### config.mk
export PLATFORM = ihp-sg13g2
export DESIGN_NAME = mem_bus_arbiter
export DESIGN_NICKNAME = d
export VERILOG_FILES = /design/src/rtl/mem_bus_pkg.sv /design/src/rtl/arb_req_latch.sv /design/src/rtl/mem_bus_arbiter.sv
export SDC_FILE = /design/constraint.sdc
export NUM_CORES = 1
export LEC_CHECK = 0
export ABC_AREA = 1
export BUFFER_PORTS_ARGS = -buffer_cell sg13g2_buf_2
export CAP_MARGIN = 20
export CORE_MARGIN = 20
export CORE_UTILIZATION = 49
export DETAILED_ROUTE_END_ITERATION = 6
export PLACE_DENSITY_LB_ADDON = 0.12
export SYNTH_ARGS = -nofsm -noshare
export SYNTH_HDL_FRONTEND = slang
export SYNTH_SLANG_ARGS = --single-unit
### constraint.sdc
create_clock -name clk -period 0.89 [get_ports clk]
set_input_delay 0.089 -clock clk [delete_from_list [all_inputs] [get_ports clk]]
set_output_delay 0.089 -clock clk [all_outputs]
set_load 0.02 [all_outputs]
### src/rtl/mem_bus_pkg.sv
// Shared types for the two-master BRAM arbiter: FSM states, request kind
// encoding and the grant-selection helper.
package mem_bus_pkg;

  typedef enum logic [1:0] {
    ArbIdle    = 2'd0,
    ArbRdIssue = 2'd1,
    ArbRdData  = 2'd2,
    ArbWrite   = 2'd3
  } ArbState;

  localparam logic REQ_READ  = 1'b0;
  localparam logic REQ_WRITE = 1'b1;

  // Returns the master index to serve; the caller guarantees at least one pending.
  function automatic logic pick_winner(input logic p0, input logic p1,
                                       input logic last_grant, input logic fixed_prio);
    if (p0 && p1) return fixed_prio ? 1'b0 : ~last_grant;
    return p1 && !p0;
  endfunction

endpackage

### src/rtl/arb_req_latch.sv
// Per-master request capture: latches one strobe, holds it pending until the
// arbiter retires it, flags overruns and keeps the last read result.
module arb_req_latch
  import mem_bus_pkg::*;
#(
  parameter int ADDR_WIDTH = 24,
  parameter int RAM_AW     = 14
) (
  input  logic                  clk,
  input  logic                  reset,
  input  logic [ADDR_WIDTH-1:0] addr,
  input  logic [31:0]           wdata,
  input  logic [3:0]            wmask,
  input  logic                  rstrb,
  input  logic                  clear,
  input  logic                  load_rdata,
  input  logic [31:0]           ram_rdata,
  output logic                  pending,
  output logic                  is_write,
  output logic [RAM_AW-1:0]     word_addr,
  output logic [31:0]           wdata_q,
  output logic [3:0]            wmask_q,
  output logic [31:0]           rdata,
  output logic                  rbusy,
  output logic                  wbusy,
  output logic                  err_overrun
);

  logic kind;
  logic req;
  logic unused_addr;

  assign req         = rstrb | (|wmask);
  assign unused_addr = ^{addr[ADDR_WIDTH-1:RAM_AW+2], addr[1:0]};

  always_ff @(posedge clk) begin
    if (reset) begin
      pending     <= 1'b0;
      kind        <= REQ_READ;
      word_addr   <= '0;
      wdata_q     <= '0;
      wmask_q     <= '0;
      rdata       <= '0;
      err_overrun <= 1'b0;
    end else begin
      if (clear) pending <= 1'b0;
      if (req) begin
        if (pending) begin
          err_overrun <= 1'b1;
        end else begin
          pending   <= 1'b1;
          kind      <= (|wmask) ? REQ_WRITE : REQ_READ;
          word_addr <= addr[RAM_AW+1:2];
          wdata_q   <= wdata;
          wmask_q   <= wmask;
        end
        // A write strobe that also carries rstrb wins, but the read is lost.
        if (rstrb && (|wmask)) err_overrun <= 1'b1;
      end
      if (load_rdata) rdata <= ram_rdata;
    end
  end

  assign is_write = (kind == REQ_WRITE);
  assign rbusy    = pending & ~is_write;
  assign wbusy    = pending & is_write;

endmodule

### src/rtl/mem_bus_arbiter.sv
// Two-master arbiter in front of a single-port BRAM with 1-cycle registered
// read; round-robin or fixed priority between CPU (m0) and loader (m1).
//
// state      | meaning
// ArbIdle    | no access in flight; grant a pending master, writes issue here
// ArbRdIssue | read address held while the RAM samples it
// ArbRdData  | RAM data captured into the granted master's rdata
// ArbWrite   | dead cycle after a write, RAM write enables low
module mem_bus_arbiter
  import mem_bus_pkg::*;
#(
  parameter int ADDR_WIDTH = 24,
  parameter int RAM_AW     = 14,
  parameter int FIXED_PRIO = 0
) (
  input  logic                  clk,
  input  logic                  reset,
  input  logic [ADDR_WIDTH-1:0] m0_addr,
  input  logic [31:0]           m0_wdata,
  input  logic [3:0]            m0_wmask,
  input  logic                  m0_rstrb,
  output logic [31:0]           m0_rdata,
  output logic                  m0_rbusy,
  output logic                  m0_wbusy,
  input  logic [ADDR_WIDTH-1:0] m1_addr,
  input  logic [31:0]           m1_wdata,
  input  logic [3:0]            m1_wmask,
  input  logic                  m1_rstrb,
  output logic [31:0]           m1_rdata,
  output logic                  m1_rbusy,
  output logic                  m1_wbusy,
  output logic [RAM_AW-1:0]     ram_addr,
  output logic [31:0]           ram_wdata,
  output logic [3:0]            ram_wmask,
  input  logic [31:0]           ram_rdata,
  output logic [1:0]            err_overrun
);

  logic [1:0]        pending, is_write, clear, load_rdata;
  logic [RAM_AW-1:0] word_addr [2];
  logic [31:0]       wdata_q   [2];
  logic [3:0]        wmask_q   [2];

  ArbState           state, state_nxt;
  logic              last_grant, gnt_q, sel, grant;
  logic [RAM_AW-1:0] addr_q;

  arb_req_latch #(.ADDR_WIDTH(ADDR_WIDTH), .RAM_AW(RAM_AW)) u_req0 (
    .clk(clk), .reset(reset),
    .addr(m0_addr), .wdata(m0_wdata), .wmask(m0_wmask), .rstrb(m0_rstrb),
    .clear(clear[0]), .load_rdata(load_rdata[0]), .ram_rdata(ram_rdata),
    .pending(pending[0]), .is_write(is_write[0]), .word_addr(word_addr[0]),
    .wdata_q(wdata_q[0]), .wmask_q(wmask_q[0]), .rdata(m0_rdata),
    .rbusy(m0_rbusy), .wbusy(m0_wbusy), .err_overrun(err_overrun[0])
  );

  arb_req_latch #(.ADDR_WIDTH(ADDR_WIDTH), .RAM_AW(RAM_AW)) u_req1 (
    .clk(clk), .reset(reset),
    .addr(m1_addr), .wdata(m1_wdata), .wmask(m1_wmask), .rstrb(m1_rstrb),
    .clear(clear[1]), .load_rdata(load_rdata[1]), .ram_rdata(ram_rdata),
    .pending(pending[1]), .is_write(is_write[1]), .word_addr(word_addr[1]),
    .wdata_q(wdata_q[1]), .wmask_q(wmask_q[1]), .rdata(m1_rdata),
    .rbusy(m1_rbusy), .wbusy(m1_wbusy), .err_overrun(err_overrun[1])
  );

  always_ff @(posedge clk) begin
    if (reset) begin
      state      <= ArbIdle;
      last_grant <= 1'b1;
      gnt_q      <= 1'b0;
      addr_q     <= '0;
    end else begin
      state <= state_nxt;
      if (grant) begin
        last_grant <= sel;
        gnt_q      <= sel;
        addr_q     <= ram_addr;
      end
    end
  end

  // Reset gates the grant so a latched write can never reach the RAM in the reset cycle.
  always_comb begin
    state_nxt  = state;
    clear      = '0;
    load_rdata = '0;
    ram_wmask  = '0;
    grant      = 1'b0;
    sel        = gnt_q;
    ram_addr   = addr_q;
    case (state)
      ArbIdle: begin
        if (!reset && (|pending)) begin
          grant    = 1'b1;
          sel      = pick_winner(pending[0], pending[1], last_grant, FIXED_PRIO != 0);
          ram_addr = word_addr[sel];
          if (is_write[sel]) begin
            ram_wmask  = wmask_q[sel];
            clear[sel] = 1'b1;
            state_nxt  = ArbWrite;
          end else begin
            state_nxt = ArbRdIssue;
          end
        end
      end
      ArbRdIssue: state_nxt = ArbRdData;
      ArbRdData: begin
        load_rdata[gnt_q] = 1'b1;
        clear[gnt_q]      = 1'b1;
        state_nxt         = ArbIdle;
      end
      ArbWrite: state_nxt = ArbIdle;
      default:  state_nxt = ArbIdle;
    endcase
  end

  assign ram_wdata = wdata_q[sel];

endmodule

==> results.toml, run 1 <==
[floorplanning]
die_h_um = 227
core_area_um2 = 33900
num_tap_cells = 0
dieArea_um2 = 51700
io_pins = 276
die_w_um = 227
rows = 48
start_util_pct = 50.8

[synthesis]
synth.top_cell.area_share_pct = 53.6
post-synth-top-count-cell = "nor2_1"
ys_ff_latch = 188
netlist_instances = 1152
ys_seq_area_share_pct = 53.6
yosysTopAreaCell = "dfrbpq_1"
ys_top_cells_by_count = "nor2_1, nand2_1, dfrbpq_1"
synth_area_leaders = "dfrbpq_1, nor2_1, nand2_1"
synth_simple_gate_area_share_pct = 29.9
synth_compound_area_share_pct = 8.34
synth_xor_area_share_pct = 0
ys_dominant_reg_cell = "dfrbpq_1"
synth_comb_area_leader = "simple AND/OR/NAND/NOR gates"
yosysWarnings = 1
ys_types = 20
muxShareOfSynthArea_pct = 0
synth_area_um2 = 17200
synth.avg_cell_area_um2 = 14.9

[clock_network]
cts_tree = "done"
clockRootBuffer = "buf_8"
cts_buffers = 49
cts_buffer_depth = 3
cts.sink_count = 188
clkLatencyLatePin_ns = 0.38
path_clk_slew_ns = 0.03
cts_max_level = 5

[critical_path]
required_ns = 1.13
r2r-start = "u_req1.pending$_SDFF_PP0_"
cp-end-kind = "flip-flop"
critical_path.startpoint = "u_req1.pending$_SDFF_PP0_"
ff2ff_path_depth = 14
reg2reg_setup_slack_ns = -0.61
start_kind = "flip-flop"
path_class = "flip-flop to flip-flop"
crit_arrival_ns = 1.74
r2r-end = "addr_q[0]$_SDFFE_PP0P_"
path_max_fanout = 7

[sta]
max_slew_margin_pct = 91.0
setup_ws_ns = -0.614
rsz0062_at_grt = "true"
report.final.slew_viol_count = 0
fin_setup_tns_ns = -50.43
max_freq_mhz = 665
setup_viol = 223
hold_viol = 0
finClkSkew_ns = 0.0184
fin_crit_sh_pct = 169
worst_slew_pin_slew_ns = 0.226
drv_fanout = 1
fin_crit_ns = 1.50

[run_status]
status = "finished with violations"
failed_checks = "max-fanout violations, negative setup slack"

[route]
viasPerCell = 5.40
drtAntennaViolNets = 0
wl_um = 52800
routedWlPerCell_um = 27.0
wl_metal3_um = 21700
wl_metal4_um = 3050
via_count = 10554
dr.pass1.iters = 5
wl_metal2_um = 28100
drc = 0
drt_iter0_markers = 550

[grt]
grt_pass1_vias = 10513
grt_max_degree = 17
overflow = 0
antenna_found_initial = 0
grt_pass1_wl_um = 74200
track_usage_pct = 12.4

[placement]
dpl_cell_area_um2 = 22900
gp_congestion = 0.593
portBuffers = 255
dp_hpwl_um = 33900

[power]
peakVddDrop_uv = 17800
total_power_w = 0.0253
p_per_area_nw_per_um2 = 864
p_leak_nw = 648

[cells_and_area]
seqCellArea_um2 = 9220
layout-drive-gt1-share_pct = 33.7
postLayoutCellArea_um2 = 29300
layout.nets = 2108
diodes = 0
multiInputGateArea_um2 = 7170
final.fill_count = 1017
syn_to_final_growth_pct = 70.4

[hold_path]
min_path_type = "input pin to flip-flop"
hold_end = "u_req1.wdata_q[31]$_SDFFE_PP0P_"
hold_depth = 5
hp-start = "m1_wdata[31]"

[run]
max_cap_viol_count = 0
==> routing by layer <==
layer,track usage (%),share of wire (%),up-vias
Metal1,-,-,5229
Metal2,32.0,53,4898
Metal3,18.6,41,423
Metal4,0.572,5.8,4
Metal5,0,0.017,-
==> worst max-delay path by stage <==
stage	slack (ns)	end
3_3_place_gp	-0.24	u_req0.rdata[24]$_SDFFE_PP0P_
6_report	-0.61	addr_q[0]$_SDFFE_PP0P_
2_1_floorplan	-0.09	ram_wdata[10]
4_1_cts	-0.53	ram_wdata[6]
5_1_grt	-0.72	ram_wdata[1]
3_5_place_dp	-0.27	u_req0.rdata[17]$_SDFFE_PP0P_
==> timing repair <==
action | in CTS | in global routing
setup endpoints to repair | 236 | 235
pin swaps | 54 | 30
resized for setup | 191 | 122
hold buffers | 118 | 1
endpoints found under the hold margin | 157 | 1
setup buffers | 55 | 23
==> critical path, stage by stage, from the launching register on <==
cell      delay, ns
dfrbpq_2       0.24
buf_2          0.12
nand2_2        0.06
buf_8          0.09
buf_16         0.08
nand2b_1       0.04
nand3_1        0.10
buf_1          0.10
buf_1          0.07
buf_2          0.08
buf_1          0.08
buf_1          0.08
buf_1          0.07
buf_1          0.07
a21oi_1        0.08
==> layout by cell type, fill, tap and decap left out <==
| master | Yosys | final |
|---|---|---|
| buf_2 | 35 | 242 |
| tiehi | 1 | 188 |
| dfrbpq_1 | 188 | 184 |
| buf_8 | 7 | 157 |
| nor2_1 | 211 | 135 |
| nand2_1 | 193 | 132 |
| buf_1 | 43 | 122 |
| dlygate4sd3_1 | 0 | 119 |
| nand3_1 | 98 | 98 |
| nand2_2 | 33 | 94 |
| inv_1 | 91 | 91 |
| a21oi_1 | 94 | 80 |
| nor2_2 | 2 | 78 |
| o21ai_1 | 64 | 64 |
| nand3b_1 | 51 | 51 |
| buf_16 | 0 | 44 |
| nand2b_1 | 30 | 29 |
| buf_4 | 5 | 17 |
| a21oi_2 | 0 | 14 |
| dfrbpq_2 | 0 | 4 |
| inv_4 | 0 | 3 |
| inv_8 | 1 | 2 |
| inv_2 | 2 | 2 |
| nand2b_2 | 0 | 1 |
| nor3_1 | 2 | 1 |
| nor3_2 | 0 | 1 |
| nor2b_1 | 1 | 1 |
==> final cells by class <==
class	instances	share of cell area (%)
repair buffers	652	32.3
flip-flops and latches	188	31.5
multi-input cells	779	24.5
clock buffers	49	5.13
tie cells	188	4.66
inverters	94	1.90
clock inverters	4	0.0743
==> power breakdown <==
part / switching (W) / internal [W]
combinational: 0.00214 / 0.00258
clock: 0.00274 / 0.00535
sequential: 0.000294 / 0.0122
total: 0.00517 / 0.0201
==> per-stage QoR <==
step                      instances  setup WS, ns  hold slack (ns)  util, %
after CTS                      1937        -0.532         0.000129     84.0
after global placement         1714        -0.242            0.269     67.6
final                          1954        -0.614           0.0235     86.5
after global routing           1954        -0.718         -0.00147     86.5
after detailed placement       1714        -0.266            0.272     67.6
after floorplan                1339       -0.0869            0.200        -
==> flip-flops by register name, indices dropped and copies added, names as in the netlist, 2 cells and up <==
name              flops
addr_q               14
u_req1.wdata_q       32
u_req0.wdata_q       32
u_req1.wmask_q        4
state                 2
u_req0.rdata         32
u_req0.wmask_q        4
u_req0.word_addr     14
u_req1.word_addr     14
u_req1.rdata         32
==> cell families (layout without fill, tap and decap cells) <==
| kind of cell | Yosys count | in the layout |
|---|---|---|
| buffers and inverters | 184 | 799 |
| and+or+nand+nor | 621 | 621 |
| other | 1 | 188 |
| DFF | 188 | 188 |
| AOI/OAI and AO/OA | 158 | 158 |
No activity file was read; power rests on OpenSTA's default activity.
==> run 2, diff against run 1 <==
- CORE_ASPECT_RATIO: default -> 0.6
==> results.toml, run 2 (same netlist as run 1, synthesis figures left out) <==
[clock_network]
cts_tree = "done"
path_clk_slew_ns = 0.03
cts_buffers = 49
clkLatencyLatePin_ns = 0.38
cts_max_level = 5
cts.sink_count = 188
cts_buffer_depth = 3
clockRootBuffer = "buf_8"

[critical_path]
critPathBufInv = 4
crit_family = "simple AND/OR/NAND/NOR gates"
cp.depth = 9
path_max_fanout = 7
path_cells = "nor2_2 -> nand2_2 -> buf_1 -> nor2_2 -> buf_8 -> buf_1 -> nand3_1 -> nand2_2 -> buf_8"
r2r-start = "state[1]$_SDFFE_PP0P_"
r2r-end = "addr_q[5]$_SDFFE_PP0P_"
start_kind = "flip-flop"
cpMaxStageDelayCell = "dfrbpq_2"
max_stage_delay_ns = 0.21
path_class = "flip-flop to output pin"
required_ns = 0.80
cp-end-kind = "output pin"
crit_arrival_ns = 1.43
ff2ff_path_depth = 9
reg2reg_setup_slack_ns = -0.33

[sta]
worst_slew_pin_slew_ns = 0.245
fin_setup_tns_ns = -52.37
finClkSkew_ns = 0.00927
setup_viol = 238
hold_viol = 0
max_freq_mhz = 659
fin_crit_ns = 1.52
hold_ws_ns = 0.0237
rsz0062_at_grt = "true"
max_slew_margin_pct = 90.2
fin_crit_sh_pct = 171
drv_fanout = 1
setup_ws_ns = -0.628
report.final.slew_viol_count = 0

[route]
wl_metal4_um = 3620
wl_um = 56300
drtAntennaViolNets = 0
highest_layer = "Metal5"
viasPerCell = 5.59
routedWlPerCell_um = 28.7
dr.pass1.iters = 5
wl_metal2_um = 31400
drt_iter0_markers = 861
wl_metal3_um = 21300
via_count = 10949
drc = 0

[grt]
grt_max_degree = 17
grt_pass1_vias = 10478
track_usage_pct = 12.5
grt_pass1_wl_um = 75100
overflow = 0
antenna_found_initial = 0

[placement]
portBuffers = 255
dp_hpwl_um = 34200
gp_congestion = 0.552
place_inst = 1717

[cells_and_area]
final_cell_mix = "buf_2, tiehi, dfrbpq_1, buf_8, nand2_1"
diodes = 0
final_common_cell = "buf_2"
layout.nets = 2113
syn_to_final_growth_pct = 75.5
instances_no_fill = 1959
layout-drive-gt1-share_pct = 37.4

[hold_path]
hold_depth = 4
hold_end = "u_req0.wdata_q[24]$_SDFFE_PP0P_"
min_path_type = "input pin to flip-flop"
hp-start = "m0_wdata[24]"

[floorplanning]
die_w_um = 282
dieArea_um2 = 52200
start_util_pct = 50.9
io_pins = 276
num_tap_cells = 0
rows = 37
core_area_um2 = 33800
die_h_um = 185

[power]
p_leak_nw = 617
peakVddDrop_uv = 19200
p_per_area_nw_per_um2 = 851

[run_status]
status = "finished with violations"
failed_checks = "max-fanout violations, negative setup slack"

[run]
max_cap_viol_count = 0
## run 2: per-layer routing
metal	vias up	global-route usage (%)
Metal4	4	0.366
Metal5	-	0
Metal2	5138	33.5
Metal1	5256	-
Metal3	551	18.0
## run 2: metrics by stage
stage | power, W | util (%) | worst slack [ns] | cell area, um2
CTS | 0.0250 | 85.7 | -0.530 | 28900
global placement | 0.0156 | 68.2 | -0.200 | 23000
floorplan | 0.0142 | - | -0.0869 | 18700
finish | 0.0257 | 89.4 | -0.628 | 30200
global route | 0.0264 | 89.4 | -0.720 | 30200
detailed placement | 0.0157 | 68.2 | -0.298 | 23000
## run 2: repair_timing
| item | in CTS | in global routing |
|---|---|---|
| hold buffers | 120 | 0 |
| pin swaps | 54 | 62 |
| endpoints found under the setup margin | 234 | 238 |
| hold endpoints to repair | 152 | 0 |
| setup buffers | 53 | 35 |
| gates resized for setup | 242 | 167 |
## run 2: layout make-up
| cell class | instances | area (um2) |
|---|---|---|
| fill | 916 | 3590 |
| tie | 188 | 1360 |
| inverter | 94 | 564 |
| sequential | 188 | 9220 |
| timing repair buffer | 657 | 10100 |
| multi-input combinational | 779 | 7390 |
| clock buffer | 49 | 1500 |
| clock inverter | 4 | 21.8 |
## run 2: worst reg2reg max path: cells and delay by family, from the launching register on
kind / cells / stage delay, ns
buf+inv: 4 / 0.40
compound gates: 1 / 0.06
simple gates: 4 / 0.42
flops: 1 / 0.21
## run 2: power breakdown
group          switching, W  internal (W)
Combinational       0.00228       0.00281
Sequential         0.000303        0.0122
Clock               0.00274       0.00535
Total               0.00532        0.0204
## run 2: worst max path at each step
stage / slack [ns] / startpoint / to
floorplan: -0.09 / u_req1.pending$_SDFF_PP0_ / ram_wdata[10]
global placement: -0.20 / u_req1.pending$_SDFF_PP0_ / ram_addr[7]
detailed placement: -0.30 / state[1]$_SDFFE_PP0P_ / u_req0.rdata[15]$_SDFFE_PP0P_
CTS: -0.53 / u_req1.pending$_SDFF_PP0_ / ram_wdata[29]
global route: -0.72 / state[1]$_SDFFE_PP0P_ / ram_addr[5]
finish: -0.63 / state[1]$_SDFFE_PP0P_ / ram_addr[5]
==> run 3, diff against run 2 <==
- CAP_MARGIN: 20 -> 25
- CELL_PAD_IN_SITES_DETAIL_PLACEMENT: default -> 1
- CELL_PAD_IN_SITES_GLOBAL_PLACEMENT: default -> 1
- CORE_UTILIZATION: 49 -> 37
==> results.toml, run 3 (same netlist as run 1, synthesis figures left out) <==
[run_status]
status = "finished with violations"
failed_checks = "max-fanout violations, negative setup slack"

[power]
p_per_area_nw_per_um2 = 962
peakVddDrop_uv = 27700
p_leak_nw = 1080
total_power_w = 0.0289

[route]
drtAntennaViolNets = 0
via_count = 9965
dr.pass1.iters = 5
viasPerCell = 5.31
drt_iter0_markers = 459
wl_um = 57200
drc = 0
routedWlPerCell_um = 30.4

[sta]
hold_ws_ns = 0.0492
worst_slew_pin_slew_ns = 0.290
finClkSkew_ns = 0.00826
rsz0062_at_grt = "true"
hold_viol = 0
max_slew_margin_pct = 88.4
drv_fanout = 1
max_freq_mhz = 686
fin_crit_sh_pct = 164
report.final.slew_viol_count = 0
setup_ws_ns = -0.568
fin_crit_ns = 1.46
setup_viol = 190

[critical_path]
path_max_fanout = 4
start_kind = "flip-flop"
reg2reg_setup_slack_ns = -0.50
required_ns = 0.80
ff2ff_path_depth = 12
crit_arrival_ns = 1.37
critical_path.startpoint = "state[1]$_SDFFE_PP0P_"
path_class = "flip-flop to output pin"
r2r-start = "state[1]$_SDFFE_PP0P_"
cp-end-kind = "output pin"
r2r-end = "state[1]$_SDFFE_PP0P_"

[clock_network]
cts_tree = "done"
path_clk_slew_ns = 0.02
cts.sink_count = 188
cts_buffers = 49
cts_max_level = 5
clkLatencyLatePin_ns = 0.29
clockRootBuffer = "buf_16"
cts_buffer_depth = 3

[cells_and_area]
syn_to_final_growth_pct = 74.6
final_cell_mix = "buf_2, tiehi, dfrbpq_1, buf_8, nand2_1"
final_common_cell = "buf_2"
layout.nets = 2032
layout-drive-gt1-share_pct = 40.0
diodes = 0

[placement]
gp_congestion = 0.530
portBuffers = 255
dp_hpwl_um = 39000

[floorplanning]
num_tap_cells = 0
rows = 43
core_area_um2 = 45200
die_w_um = 318
io_pins = 276
die_h_um = 207
dieArea_um2 = 65900
start_util_pct = 38.1

[hold_path]
min_path_type = "input pin to flip-flop"
hp-start = "m0_wdata[1]"
hold_depth = 4
hold_end = "u_req0.wdata_q[1]$_SDFFE_PP0P_"

[grt]
track_usage_pct = 10.5
grt_max_degree = 17
grt_pass1_vias = 10601
antenna_found_initial = 0
overflow = 0
grt_pass1_wl_um = 79700

[run]
max_cap_viol_count = 0
run 3: cell count changes in the layout (fill, tap and decap cells not counted), sizes merged:
cell,before,now
buf,586,593
dlygate4sd3,120,32
run 3: timing repair:
action / in CTS / in global routing
pin swaps: 54 / 104
gates resized for setup: 221 / 249
hold buffers: 32 / 0
endpoints found under the setup margin: 238 / 228
setup buffers: 67 / 38
hold endpoints to repair: 63 / 0
run 3: area by class of cell:
| cell class | count | area [um2] |
|---|---|---|
| clock buffer | 49 | 2220 |
| clock inverter | 4 | 21.8 |
| fill | 2787 | 15200 |
| inverter | 94 | 557 |
| multi-input combinational | 779 | 7380 |
| sequential | 188 | 9220 |
| tie | 188 | 1360 |
| timing repair buffer | 576 | 9260 |
run 3: through the flow:
step | cell area (um2) | setup slack, ns | util (%) | setup TNS (ns) | cells
after floorplan | 18700 | -0.0869 | - | -2.69 | 1339
after global placement | 23000 | -0.248 | 50.9 | -39.48 | 1726
after detailed placement | 23000 | -0.340 | 51.0 | -45.57 | 1727
after CTS | 28200 | -0.504 | 62.4 | -36.61 | 1869
after global routing | 30000 | -0.675 | 66.5 | -70.40 | 1878
final | 30000 | -0.568 | 66.5 | -58.91 | 1878
run 3: worst max-delay path, cell delays in order (launching register included):
cell and delay (ns):
dfrbpq_2 0.20, nor2_2 0.09, nand2_2 0.08, buf_2 0.09, nor2_2 0.09, buf_2 0.11
nand2_2 0.12, a21oi_2 0.17, buf_8 0.12
run 3: how the worst max path moves through the flow:
stage,endpoint,slack (ns)
final,ram_wmask[2],-0.57
after global routing,ram_wmask[2],-0.67
after CTS,ram_wdata[26],-0.50
after detailed placement,u_req0.rdata[28]$_SDFFE_PP0P_,-0.34
after global placement,ram_wdata[31],-0.25
after floorplan,ram_wdata[10],-0.09
run 3: routing by layer:
| metal | wire (um) | share of wire [%] | global-route usage, % |
|---|---|---|---|
| Metal5 | 37 | 0.065 | 0 |
| Metal3 | 22700 | 40 | 15.9 |
| Metal2 | 32800 | 57 | 27.4 |
| Metal4 | 1660 | 2.9 | 0.0924 |
run 3: power breakdown:
group	internal [W]	switching [W]
registers	0.0122	0.000295
clock network	0.00799	0.00325
logic	0.00285	0.00226
